**config.mk**
```make
export PLATFORM = asap7
export DESIGN_NAME = seq_chunk_adder
export DESIGN_NICKNAME = d
export VERILOG_FILES = /design/src/rtl/seq_chunk_adder.sv
export SDC_FILE = /design/constraint.sdc
export NUM_CORES = 1
export LEC_CHECK = 0
export BUFFER_PORTS_ARGS = -buffer_cell BUFx2_ASAP7_75t_R
export CAP_MARGIN = 20
export CELL_PAD_IN_SITES_DETAIL_PLACEMENT = 1
export CELL_PAD_IN_SITES_GLOBAL_PLACEMENT = 1
export CORE_MARGIN = 1
export CORE_UTILIZATION = 44
export CORNER = TC
export CTS_CLUSTER_DIAMETER = 8
export DETAILED_ROUTE_END_ITERATION = 16
export PLACE_DENSITY_LB_ADDON = 0.1
export RECOVER_POWER = 25
export SLEW_MARGIN = 40
export SYNTH_ARGS = -nofsm -noshare
export SYNTH_HDL_FRONTEND = slang
export SYNTH_SLANG_ARGS = --single-unit
```
**constraint.sdc**
```tcl
# times in ps, capacitances in fF
create_clock -name clk -period 605 [get_ports clk]
set_input_delay 60.5 -clock clk [delete_from_list [all_inputs] [get_ports clk]]
set_output_delay 60.5 -clock clk [all_outputs]
set_load 10 [all_outputs]
```
**src/rtl/seq_chunk_adder.sv**
```systemverilog
// rtl/seq_chunk_adder.sv - multi-cycle chunked adder/subtractor with valid/ready handshakes
module seq_chunk_adder #(
  parameter int WIDTH = 16,
  parameter int CHUNK = 4
) (
  input  logic             clk,
  input  logic             rst_n,
  input  logic             inValid,
  output logic             inReady,
  input  logic [WIDTH-1:0] operandA,
  input  logic [WIDTH-1:0] operandB,
  input  logic             Cin,
  input  logic             subMode,
  output logic             outValid,
  input  logic             outReady,
  output logic [WIDTH-1:0] mySum,
  output logic             Cout,
  output logic             overflow
);

  localparam int NCHUNK = WIDTH / CHUNK;
  localparam int IDX_W  = (NCHUNK > 1) ? $clog2(NCHUNK) : 1;
  localparam logic [IDX_W-1:0] LAST_IDX = IDX_W'(NCHUNK - 1);

  typedef enum logic [1:0] {S_IDLE, S_ADD, S_DONE} state_t;

  state_t           state_q, state_d;
  logic [WIDTH-1:0] a_q, a_d;
  logic [WIDTH-1:0] bx_q, bx_d;
  logic [WIDTH-1:0] acc_q, acc_d;
  logic             carry_q, carry_d;
  logic [IDX_W-1:0] idx_q, idx_d;
  logic [WIDTH-1:0] sum_q, sum_d;
  logic             cout_q, cout_d;
  logic             ovf_q, ovf_d;

  int               base;
  logic [CHUNK:0]   chunk_res;
  logic [WIDTH-1:0] acc_full;

  // Next-state: accept operands, add one chunk per cycle, hold the result until taken
  always_comb begin
    state_d   = state_q;
    a_d       = a_q;
    bx_d      = bx_q;
    acc_d     = acc_q;
    carry_d   = carry_q;
    idx_d     = idx_q;
    sum_d     = sum_q;
    cout_d    = cout_q;
    ovf_d     = ovf_q;
    base      = int'(idx_q) * CHUNK;
    chunk_res = {1'b0, a_q[base +: CHUNK]} + {1'b0, bx_q[base +: CHUNK]}
              + {{CHUNK{1'b0}}, carry_q};
    acc_full  = acc_q;
    acc_full[base +: CHUNK] = chunk_res[CHUNK-1:0];

    case (state_q)
      S_IDLE: begin
        if (inValid) begin
          // Subtraction is A + ~B + ~Cin, so invert B and the borrow-in up front
          a_d     = operandA;
          bx_d    = subMode ? ~operandB : operandB;
          carry_d = subMode ^ Cin;
          idx_d   = '0;
          state_d = S_ADD;
        end
      end
      S_ADD: begin
        acc_d   = acc_full;
        carry_d = chunk_res[CHUNK];
        if (idx_q == LAST_IDX) begin
          sum_d   = acc_full;
          cout_d  = chunk_res[CHUNK];
          ovf_d   = (a_q[WIDTH-1] == bx_q[WIDTH-1]) && (acc_full[WIDTH-1] != a_q[WIDTH-1]);
          state_d = S_DONE;
        end else begin
          idx_d = idx_q + IDX_W'(1);
        end
      end
      S_DONE: begin
        if (outReady) begin
          state_d = S_IDLE;
        end
      end
      default: state_d = S_IDLE;
    endcase
  end

  // State and datapath registers; reset aborts any operation in flight
  always_ff @(posedge clk) begin
    if (!rst_n) begin
      state_q <= S_IDLE;
      a_q     <= '0;
      bx_q    <= '0;
      acc_q   <= '0;
      carry_q <= 1'b0;
      idx_q   <= '0;
      sum_q   <= '0;
      cout_q  <= 1'b0;
      ovf_q   <= 1'b0;
    end else begin
      state_q <= state_d;
      a_q     <= a_d;
      bx_q    <= bx_d;
      acc_q   <= acc_d;
      carry_q <= carry_d;
      idx_q   <= idx_d;
      sum_q   <= sum_d;
      cout_q  <= cout_d;
      ovf_q   <= ovf_d;
    end
  end

  assign inReady  = (state_q == S_IDLE);
  assign outValid = (state_q == S_DONE);
  assign mySum    = sum_q;
  assign Cout     = cout_q;
  assign overflow = ovf_q;

endmodule

```
### Word-level counts from Yosys, hierarchy flattened

Index checks and enable logic that the tools add are counted.
W data, S select, Z words.

* register bits after elaboration: 71
* input bits: 38
* output and inout bits: 20

* add/subtract/negate cells: 4
* equality and inequality tests: 9
* shifts and indexed selects: 4
* muxes and demuxes: 11
* bitwise gates (word level): 2
* reduce and logical (&&, ||, !) cells: 8

Operators with widths (number)
* $neg A4 Y33: 1
* $shift A4 B33 Y16 const A: 1
* $shiftx A4 B33 Y16: 1
* $shiftx A16 B5 Y4: 2
* $bwmux W16: 1
* $mux W16: 1
* $not A16 Y16: 1
* $mux W2: 5
* $ne A2 B2 Y1 const B: 3
* $pmux W2 S3: 1
* $reduce_and A2 Y1: 3
* $reduce_and A3 Y1: 2
* $add A4 B4 Y5: 1
* $add A5 B1 Y5: 1
* $eq A2 B2 Y1 const B: 2
* $pmux W2 S2: 1
* $add A2 B1 Y2 const B: 1
* $eq A2 B1 Y1 const B: 1
* $logic_not A2 Y1: 1
* $ne A2 B1 Y1 const B: 1
* $pmux W1 S2: 1
* $reduce_bool A2 Y1: 1
* $eq A1 B1 Y1: 1
* $logic_and A1 B1 Y1: 1
* 3 further kinds: 3

### Longest topological paths before layout

Gate-level depths: netlist (run 1).

* depth after elaboration: 7
* mapped depth: 15
* gate-level depth less buffers: 12

### Worst setup path after synthesis (run 1)

Ideal clock, no wire load.

* path type: register to register
* from: reg idx_q[0]
* to: reg ovf_q, in the netlist overflow
* setup time: 20.5 ps
* arrival: 464.7 ps
* required time: 584.5 ps
* path slack: 119.8 ps
* cell stages (with the launch flop): 15
* buffers on the path: 3
* path through: DFFHQNx1 -> BUFx12f -> BUFx12f -> BUFx2 -> OA211x2 -> AO21x1 -> FAx1 -> INVx1 -> AO21x1 -> MAJx2 -> FAx1 -> INVx1 -> AND3x1 -> OR3x1 -> OA211x2

* cells in the longest elaborated chain, start to end: 7

Ends and longest elaborated chain
* from (decl): RTL line 32 `logic [IDX_W-1:0] idx_q, idx_d;`
* from (signal assigned): RTL line 108 `idx_q <= idx_d;`
* $shiftx A16 B5 Y4: RTL line 53 `chunk_res = {1'b0, a_q[base +: CHUNK]} + {1'b0, bx_q[base +: CHUNK]}`
* $add A4 B4 Y5: RTL line 53
* $add A5 B1 Y5: RTL line 54 `+ {{CHUNK{1'b0}}, carry_q};`
* $shiftx A4 B33 Y16: RTL line 56 `acc_full[base +: CHUNK] = chunk_res[CHUNK-1:0];`
* $bwmux W16: RTL line 56
* $ne A1 B1 Y1: RTL line 75 `ovf_d = (a_q[WIDTH-1] == bx_q[WIDTH-1]) && (acc_full[WIDTH-1] != a_q[WIDTH-1]);`
* $logic_and A1 B1 Y1: RTL line 75
* to (signal assigned): RTL line 111 `ovf_q <= ovf_d;`
* to (decl): RTL line 35 `logic ovf_q, ovf_d;`

Several ways; a longest one is shown, not always the timed one.
A chain may end at the register's enable or synchronous reset.

### Final worst setup path (run 1)

Ends and elaborated chain as after synthesis.

==> metrics.md, run 1 <==
| Metric | Value |
|---|---|
| Worst Setup Path Type | `flip-flop to flip-flop` |
| Reg power frac | `45.7%` |
| I/O Pins | `58` |
| Core Area | `around 110 um^2` |
| Syn Std Cell Area | `approximately 50 um^2` |
| Final Cycle Share | `80.3%` |
| Post-CTS Resized | `0` |
| CP cell instances | `NAND2x1, OA211x2, AO21x1, FAx1, INVx1, AO21x1, MAJx2, FAx1, INVx1, AND3x1, OR3x1, OA211x2` |
| Fin crit period | `486 ps` |
| Post-synth net total | `between 400 and 500` |
| Fin. Hold Viols | `0` |
| Number of diodes | `0` |
| Cell taking the most area after synthesis | `DFFHQNx1` |
| Synth top area share | `roughly two fifths` |
| First-pass GRT wire length | `1580 um` |
| Clock Latency Late Sink | `approximately 65 ps` |
| Critical Path End | `overflow` |
| R2r endpoint | `overflow` |
| Final setup fails | `0` |
| Die width | `around 13 um` |
| Asr flop ratio synth | `0%` |
| Post-route ant nets | `0` |
| Pre-CTS worst setup slack | `117 ps` |
| CTS hold repair buffers | `0` |
| H-tree depth | `3` |
| Clk_skew | `6.37 ps` |
| Fin area | `56.8 um^2` |
| Largest family of logic cells by synthesized area | `compound AO/OA/AOI/OAI gates` |
| Via count | `about 3300` |
| Crit. End Element | `flip-flop` |
| Largest net degree at the start of global routing | `68` |
| Reg2reg path depth | `12` |
| Synth top cells by count | `67 x DFFHQNx1, 65 x OA211x2, 58 x NAND2x1, 34 x INVx1, 24 x BUFx2` |
| Clock transition at path regs | `38 ps` |
| Synth area leaders | `DFFHQNx1 39%, OA211x2 15%, NAND2x1 10%, XOR2x2 5.5%, AO21x1 3.7%` |
| RSZ-0062 raised after global routing | `no` |
| Routed WL | `around 940 um` |
| Simple-gate share of the synthesized area | `roughly a fifth` |
| Unique masters post-synth | `37` |
| Seq/Total Area, Yosys | `roughly two fifths` |
| IO Port Bufs | `57` |
| Avg Vias per Cell | `~6.6` |
| Fmax achieved | `approximately 2100 MHz` |
| Gr usage total | `under 10%` |
| Post-DP HPWL | `between 600 and 700 um` |
| GRT overflow | `0` |
| Cell Pwr Density | `around 5600 nW/um^2` |
| Sink Count | `67` |
| Mean routed wirelength per cell | `between 1.5 and 2 um` |
| Switching part of the total power | `between 20% and 30%` |
| Xor/xnor share of the synthesized area | `~6.1%` |
| Share of layout cells above drive strength 1 | `between 40% and 50%` |
| Routability congestion estimate | `~0.55` |
| Number of setup buffers added after CTS | `0` |
| Clk pwr share | `about a third` |
| Pre-antenna DRT Iters | `3` |
| Yosys Warn Count | `1` |
| Root Driver | `BUFx2` |
| Worst endpoint required time | `between 600 and 700 ps` |
| CTS tree | `done` |
| Setup ws final | `~120 ps` |
| Status | `complete, no violations` |
| Max_cap viols | `0` |
| Total negative slack | `0 ps` |
| Max VDD drop | `roughly 0.0022 V` |
| Vias in the first global route | `roughly 3400` |
| Slowest cell delay on critical path | `~110 ps` |
| Slew @ Worst Pin | `about 150 ps` |
| Area share of fa/ha/maj cells after synthesis | `1.49%` |
| Crit path launch | `idx_q[0]` |
| Drt drc | `0` |
| Avg Cell Area, Syn | `0.134 um^2` |
| Internal power | `0.231 mW` |
| CP max FO | `16` |
| Slew margin rel. | `53.5%` |
| Starting Density | `approximately 45%` |
| CTS Buf Count | `9` |
| Filler cells | `761` |
| Area Growth Syn to Fin | `13.6%` |
| Chip height | `12.7 um` |
| Comb pwr share | `about a fifth` |
| NetSw | `about 0.09 mW` |
| Hold WC Path Type | `input pin to flip-flop` |
| Flops & latches, synth | `67` |
| Top_reg_cell synth | `DFFHQNx1` |
| Leakage | `50.6 nW` |
| FP Rows | `39` |
| Critical-path top delay cell | `DFFHQNx1` |
| Area of the die | `~160 um^2` |
| R2R Setup Slk | `approximately 120 ps` |
| Compound-Gate Fraction of Synth Area | `24.8%` |
| Worst path arrival time | `540 ps` |
| Max Buffers Root-to-Sink | `2` |
| Cell with the most instances after synthesis | `DFFHQNx1` |
| Final nets | `about 460` |
| Startpoint types | `flip-flop` |
| Max Slew Vio Count | `0` |
| Placed cell area | `approximately 54 um^2` |
| Worst r2r src | `idx_q[0]` |
| DRT iter0 DRCs | `95` |
| Syn Inst Count | `between 300 and 400` |
[sequential cells by signal (all words and copies together), names as in the netlist]
| signal | cells |
|---|---|
| idx_q | 2 |
| a_q | 16 |
| overflow | 1 |
| bx_q | 16 |
| acc_q | 12 |
| carry_q | 1 |
| Cout | 1 |
| state_q | 2 |
| mySum | 16 |
[through the flow]
stage	std cells	util [%]	hold slack (ps)	power (mW)
floorplan	374	-	51.4	0.207
global placement	485	48.7	53.5	0.214
detailed placement	485	48.7	53.6	0.215
CTS	501	50.6	12.8	0.321
global route	503	51.0	7.27	0.329
finish	503	51.0	15.7	0.319
[cell families (layout without fill, tap and decap cells)]
kind of cell    count (synthesis)  in the layout
compound gates                109            109
xor+xnor                       19             19
fa+ha+maj                       4              4
buf+inv                        65            116
flops                          67             67
simple gates                  110            110
[area by class of cell]
type	instances	area (um^2)	share of cell area [%]
Inverter	36	1.62	2.85
Sequential cell	67	19.5	34.4
Multi-Input combinational cell	242	26.3	46.3
Timing Repair Buffer	64	4.99	8.78
Clock inverter	3	0.248	0.436
Clock buffer	13	1.85	3.26
Tap cell	78	2.27	4.00
[power groups by stage]
stage                     clock network, mW  logic [mW]  registers (mW)
final                                 0.110      0.0632           0.146
after floorplan                           0      0.0560           0.151
after global placement                    0      0.0622           0.152
after CTS                             0.111      0.0632           0.146
after global routing                  0.116      0.0669           0.147
after detailed placement                  0      0.0629           0.152
[critical path: cells and delay by family (launching register included)]
family,cells,cell delay (ps)
and+or+nand+nor,3,60
DFF,1,109
buffers and inverters,2,49
adders and majority gates,3,136
AOI/OAI and AO/OA,4,119
[layout by cell type, fill, tap and decap left out, drive strengths merged]
master and instances:
BUF 77, DFFHQN 67, OA211 65, NAND2 59, INV 39, AO21 21
XOR2 17, AND2 11, NOR2 10, OAI21 8, AND3 8, OR2 7
AOI21 5, OR3 5, AND5 5, OA21 3, FA 3, AO221 3
OR4 2, XNOR2 2, OA22 1, MAJ 1, AOI211 1, NAND3 1
NOR3 1, OA31 1, AND4 1, OA222 1
[routing by layer]
metal / up-vias / part of all wire, % / wire length [um] / track usage, %
M6: 0 / 0 / 0 / 0
M4: 43 / 5.2 / 49 / 2.16
M2: 1785 / 41 / 385 / 16.2
M5: 0 / 3.7 / 35 / 3.09
M7: - / 0 / 0 / 0
M3: 112 / 50 / 470 / 15.2
M1: 1369 / - / - / -
[worst min path at each step]
| stage | slack (ps) | depth (start not counted) | end | startpoint |
|---|---|---|---|---|
| 4_1_cts | 13 | 3 | state_q[1] | outReady |
| 6_report | 16 | 3 | state_q[1] | outReady |
| 5_1_grt | 7 | 3 | state_q[1] | outReady |
| 3_3_place_gp | 53 | 1 | mySum[15] | mySum[15] |
| 2_1_floorplan | 51 | 1 | mySum[12] | mySum[12] |
| 3_5_place_dp | 54 | 1 | mySum[15] | mySum[15] |
No activity file was read; power rests on OpenSTA's default activity.
==> run 2, diff against run 1 <==
--- a/config.mk
+++ b/config.mk
@@ -10,7 +10,7 @@
 export CELL_PAD_IN_SITES_DETAIL_PLACEMENT = 1
 export CELL_PAD_IN_SITES_GLOBAL_PLACEMENT = 1
 export CORE_MARGIN = 1
-export CORE_UTILIZATION = 44
+export CORE_UTILIZATION = 41
 export CORNER = TC
 export CTS_CLUSTER_DIAMETER = 8
 export DETAILED_ROUTE_END_ITERATION = 16
==> constraint.sdc (replaced) <==
# times in ps, capacitances in fF
create_clock -name clk -period 391 [get_ports clk]
set_input_delay 39.1 -clock clk [delete_from_list [all_inputs] [get_ports clk]]
set_output_delay 39.1 -clock clk [all_outputs]
set_load 10 [all_outputs]
==> run 2 against run 1 <==
The flow now finishes with violations (setup timing). Clock-buffer cell count unchanged. Critical path depth increased by 2. Clock power increased by 46%. Final cell count increased by 4.6%. Core utilization decreased by 1.7 points. Worst setup slack got worse by 140 ps. Maximum frequency increased by 18%. Sequential power increased by 55%. Non-clock buffer count increased by 22. Sequential share of layout area decreased by 1.1 points. Highest routed layer unchanged.
==> metrics.md, run 2 (synthesis gave the netlist of run 1 again) <==
| Metric | Value |
|---|---|
| Leakage | `54.0 nW (+6.7%)` |
| Routed WL | `959 um (+2.0%)` |
| Final Cycle Share | `105% (+25 points)` |
| Slew margin rel. | `65.7% (+12 points)` |
| Cell Pwr Density | `8510 nW/um^2 (+51%)` |
| Final Util | `49.3% (-1.7 points)` |
| Startpoint types | `flip-flop` |
| Avg Vias per Cell | `6.42 (-2.5%)` |
| Fin crit period | `411 ps (-75.0 ps)` |
| Clock Latency Late Sink | `62 ps (-4 ps)` |
| Core Area | `119 um^2 (+6.8%)` |
| Max VDD drop | `0.00455 V (+110%)` |
| CP max FO | `8 (-8)` |
| Clock transition at path regs | `22 ps (-16 ps)` |
| CTS Buf Count | `9 (unchanged)` |
| Max Slew Vio Count | `0 (unchanged)` |
| GRT overflow | `0 (unchanged)` |
| H-tree depth | `3 (unchanged)` |
| Hold Path Depth | `2 (-1)` |
| DRT iter0 DRCs | `76 (-20%)` |
| Sink Count | `67 (unchanged)` |
| First-pass GRT wire length | `1570 um (-0.76%)` |
| Slew @ Worst Pin | `110 ps (-39.0 ps)` |
| Chip height | `13.0 um (+3.0%)` |
| Commonest non-fill, non-tap cell in the layout | `DFFHQNx1` |
| Status | `finished, violations left` |
| Final setup fails | `5 (+5)` |
| Max_cap viols | `0 (unchanged)` |
| Filler cells | `803 (+5.5%)` |
| Gr usage total | `7.23% (-0.27 points)` |
| Commonest non-fill, non-tap cells in the layout | `67 x DFFHQNx1, 65 x OA211x2, 60 x BUFx2` |
| Worst endpoint required time | `440 ps (-218 ps)` |
| Clk_skew | `3.46 ps (-2.91 ps)` |
| Routability congestion estimate | `0.532 (-3.5%)` |
| Hold WC Path Type | `input pin to flip-flop` |
| Final nets | `483 (+4.8%)` |
| Max Buffers Root-to-Sink | `2 (unchanged)` |
| Fin. Hold Viols | `0 (unchanged)` |
| Area Growth Syn to Fin | `17.3%` |
| RSZ-0062 raised after global routing | `yes` |
| Setup ws final | `-20.1 ps (-139 ps)` |
| Root Driver | `BUFx4` |
| Starting Density | `42.0% (-2.8 points)` |
| Crit. End Element | `flip-flop` |
| Fmax achieved | `2430 MHz (+18%)` |
| Total placed cells including tap cells | `508 (+4.7%)` |
| I/O Pins | `58 (unchanged)` |
| Mean routed wirelength per cell | `1.82 um (-2.4%)` |
| Final Instance Count excl. Fillers | `526 (+4.6%)` |
| Via count | `3375 (+2.0%)` |
| Largest net degree at the start of global routing | `49 (-28%)` |
| FP Rows | `40 (+2.6%)` |
| Number of diodes | `0 (unchanged)` |
| IO Port Bufs | `57 (unchanged)` |
| Drt drc | `0 (unchanged)` |
| Vias in the first global route | `3439 (-0.23%)` |
| Pre-antenna DRT Iters | `3 (unchanged)` |
| CTS tree | `done` |
| Post-DP HPWL | `724 um (+4.9%)` |
| Share of layout cells above drive strength 1 | `48.7% (+2.8 points)` |
| Reg2reg path depth | `14 (+2)` |
| Die width | `13.0 um (+3.0%)` |
| Min Hold Slack | `6.85 ps (-8.86 ps)` |
| Total negative slack | `-51.6 ps (-51.6 ps)` |
| Area of the die | `170 um^2 (+6.1%)` |
| Post-route ant nets | `0 (unchanged)` |
| Worst path arrival time | `461 ps (-79 ps)` |
| Worst Setup Path Type | `flip-flop to flip-flop` |
| Failing checks | `setup timing` |
==> run 2: changes by cell type in the layout (fill, tap and decap cells not counted) <==
cell	previous run	this run
BUFx24	2	1
BUFx2	67	60
BUFx4	0	9
INVx2	1	2
INVx3	3	2
BUFx10	3	2
INVx1	34	33
BUFx6f	0	3
BUFx3	4	23
==> run 2: where the power goes <==
group / internal (mW) / total, mW / leakage, nW / switching [mW]
combinational: 0.0588 / 0.112 / 36.6 / 0.0535
sequential: 0.217 / 0.226 / 15.0 / 0.00837
clock: 0.0871 / 0.161 / 2.51 / 0.0741
==> run 2: worst max-delay path: stages (launching register included) <==
cell and delay (ps):
DFFHQNx1 60, BUFx6f 25, NAND2x1 8, OA211x2 35
AO21x1 28, FAx1 30, INVx1 13, AO21x1 23
MAJx2 28, FAx1 48, BUFx3 25, INVx2 9
AND3x1 24, OR3x1 15, OA211x2 25
==> run 2: worst paths after layout <==
kind	startpoint	end	slack, ps
max	idx_q[0]	overflow	-20
min	operandA[5]	a_q[5]	7
max reg2reg	idx_q[0]	overflow	-20
min reg2reg	mySum[15]	mySum[15]	53
==> run 2: what timing repair did <==
item,in CTS,in global routing
pin swaps,9,1
hold buffers,1,0
gates resized for setup,2,0
setup buffers,3,0
endpoints found under the setup margin,6,9
endpoints found under the hold margin,1,0
==> run 2: area by class of cell <==
| class | count | area, um^2 | area share [%] |
|---|---|---|---|
| multi-input combinational | 242 | 26.3 | 44.8 |
| sequential | 67 | 19.5 | 33.3 |
| timing repair buffer | 86 | 6.95 | 11.9 |
| tap | 80 | 2.33 | 3.98 |
| clock buffer | 13 | 1.75 | 2.98 |
| inverter | 36 | 1.63 | 2.78 |
| clock inverter | 2 | 0.175 | 0.298 |
==> run 2: layer usage <==
metal / vias up / routed length, um / GRT usage [%]
M2: 1831 / 395 / 15.3
M3: 92 / 483 / 15.1
M5: 0 / 32 / 2.19
M1: 1412 / - / -
M7: - / 0 / 0
M4: 40 / 48 / 2.60
M6: 0 / 0 / 0
==> run 2: through the flow <==
step	worst slack, ps	total power, mW	cell area (um^2)
floorplan	-81.4	0.321	50.2
global placement	-29.3	0.343	56.4
detailed placement	-44.6	0.344	56.4
CTS	-20.9	0.503	58.7
global route	-37.4	0.515	58.7
finish	-20.1	0.499	58.7
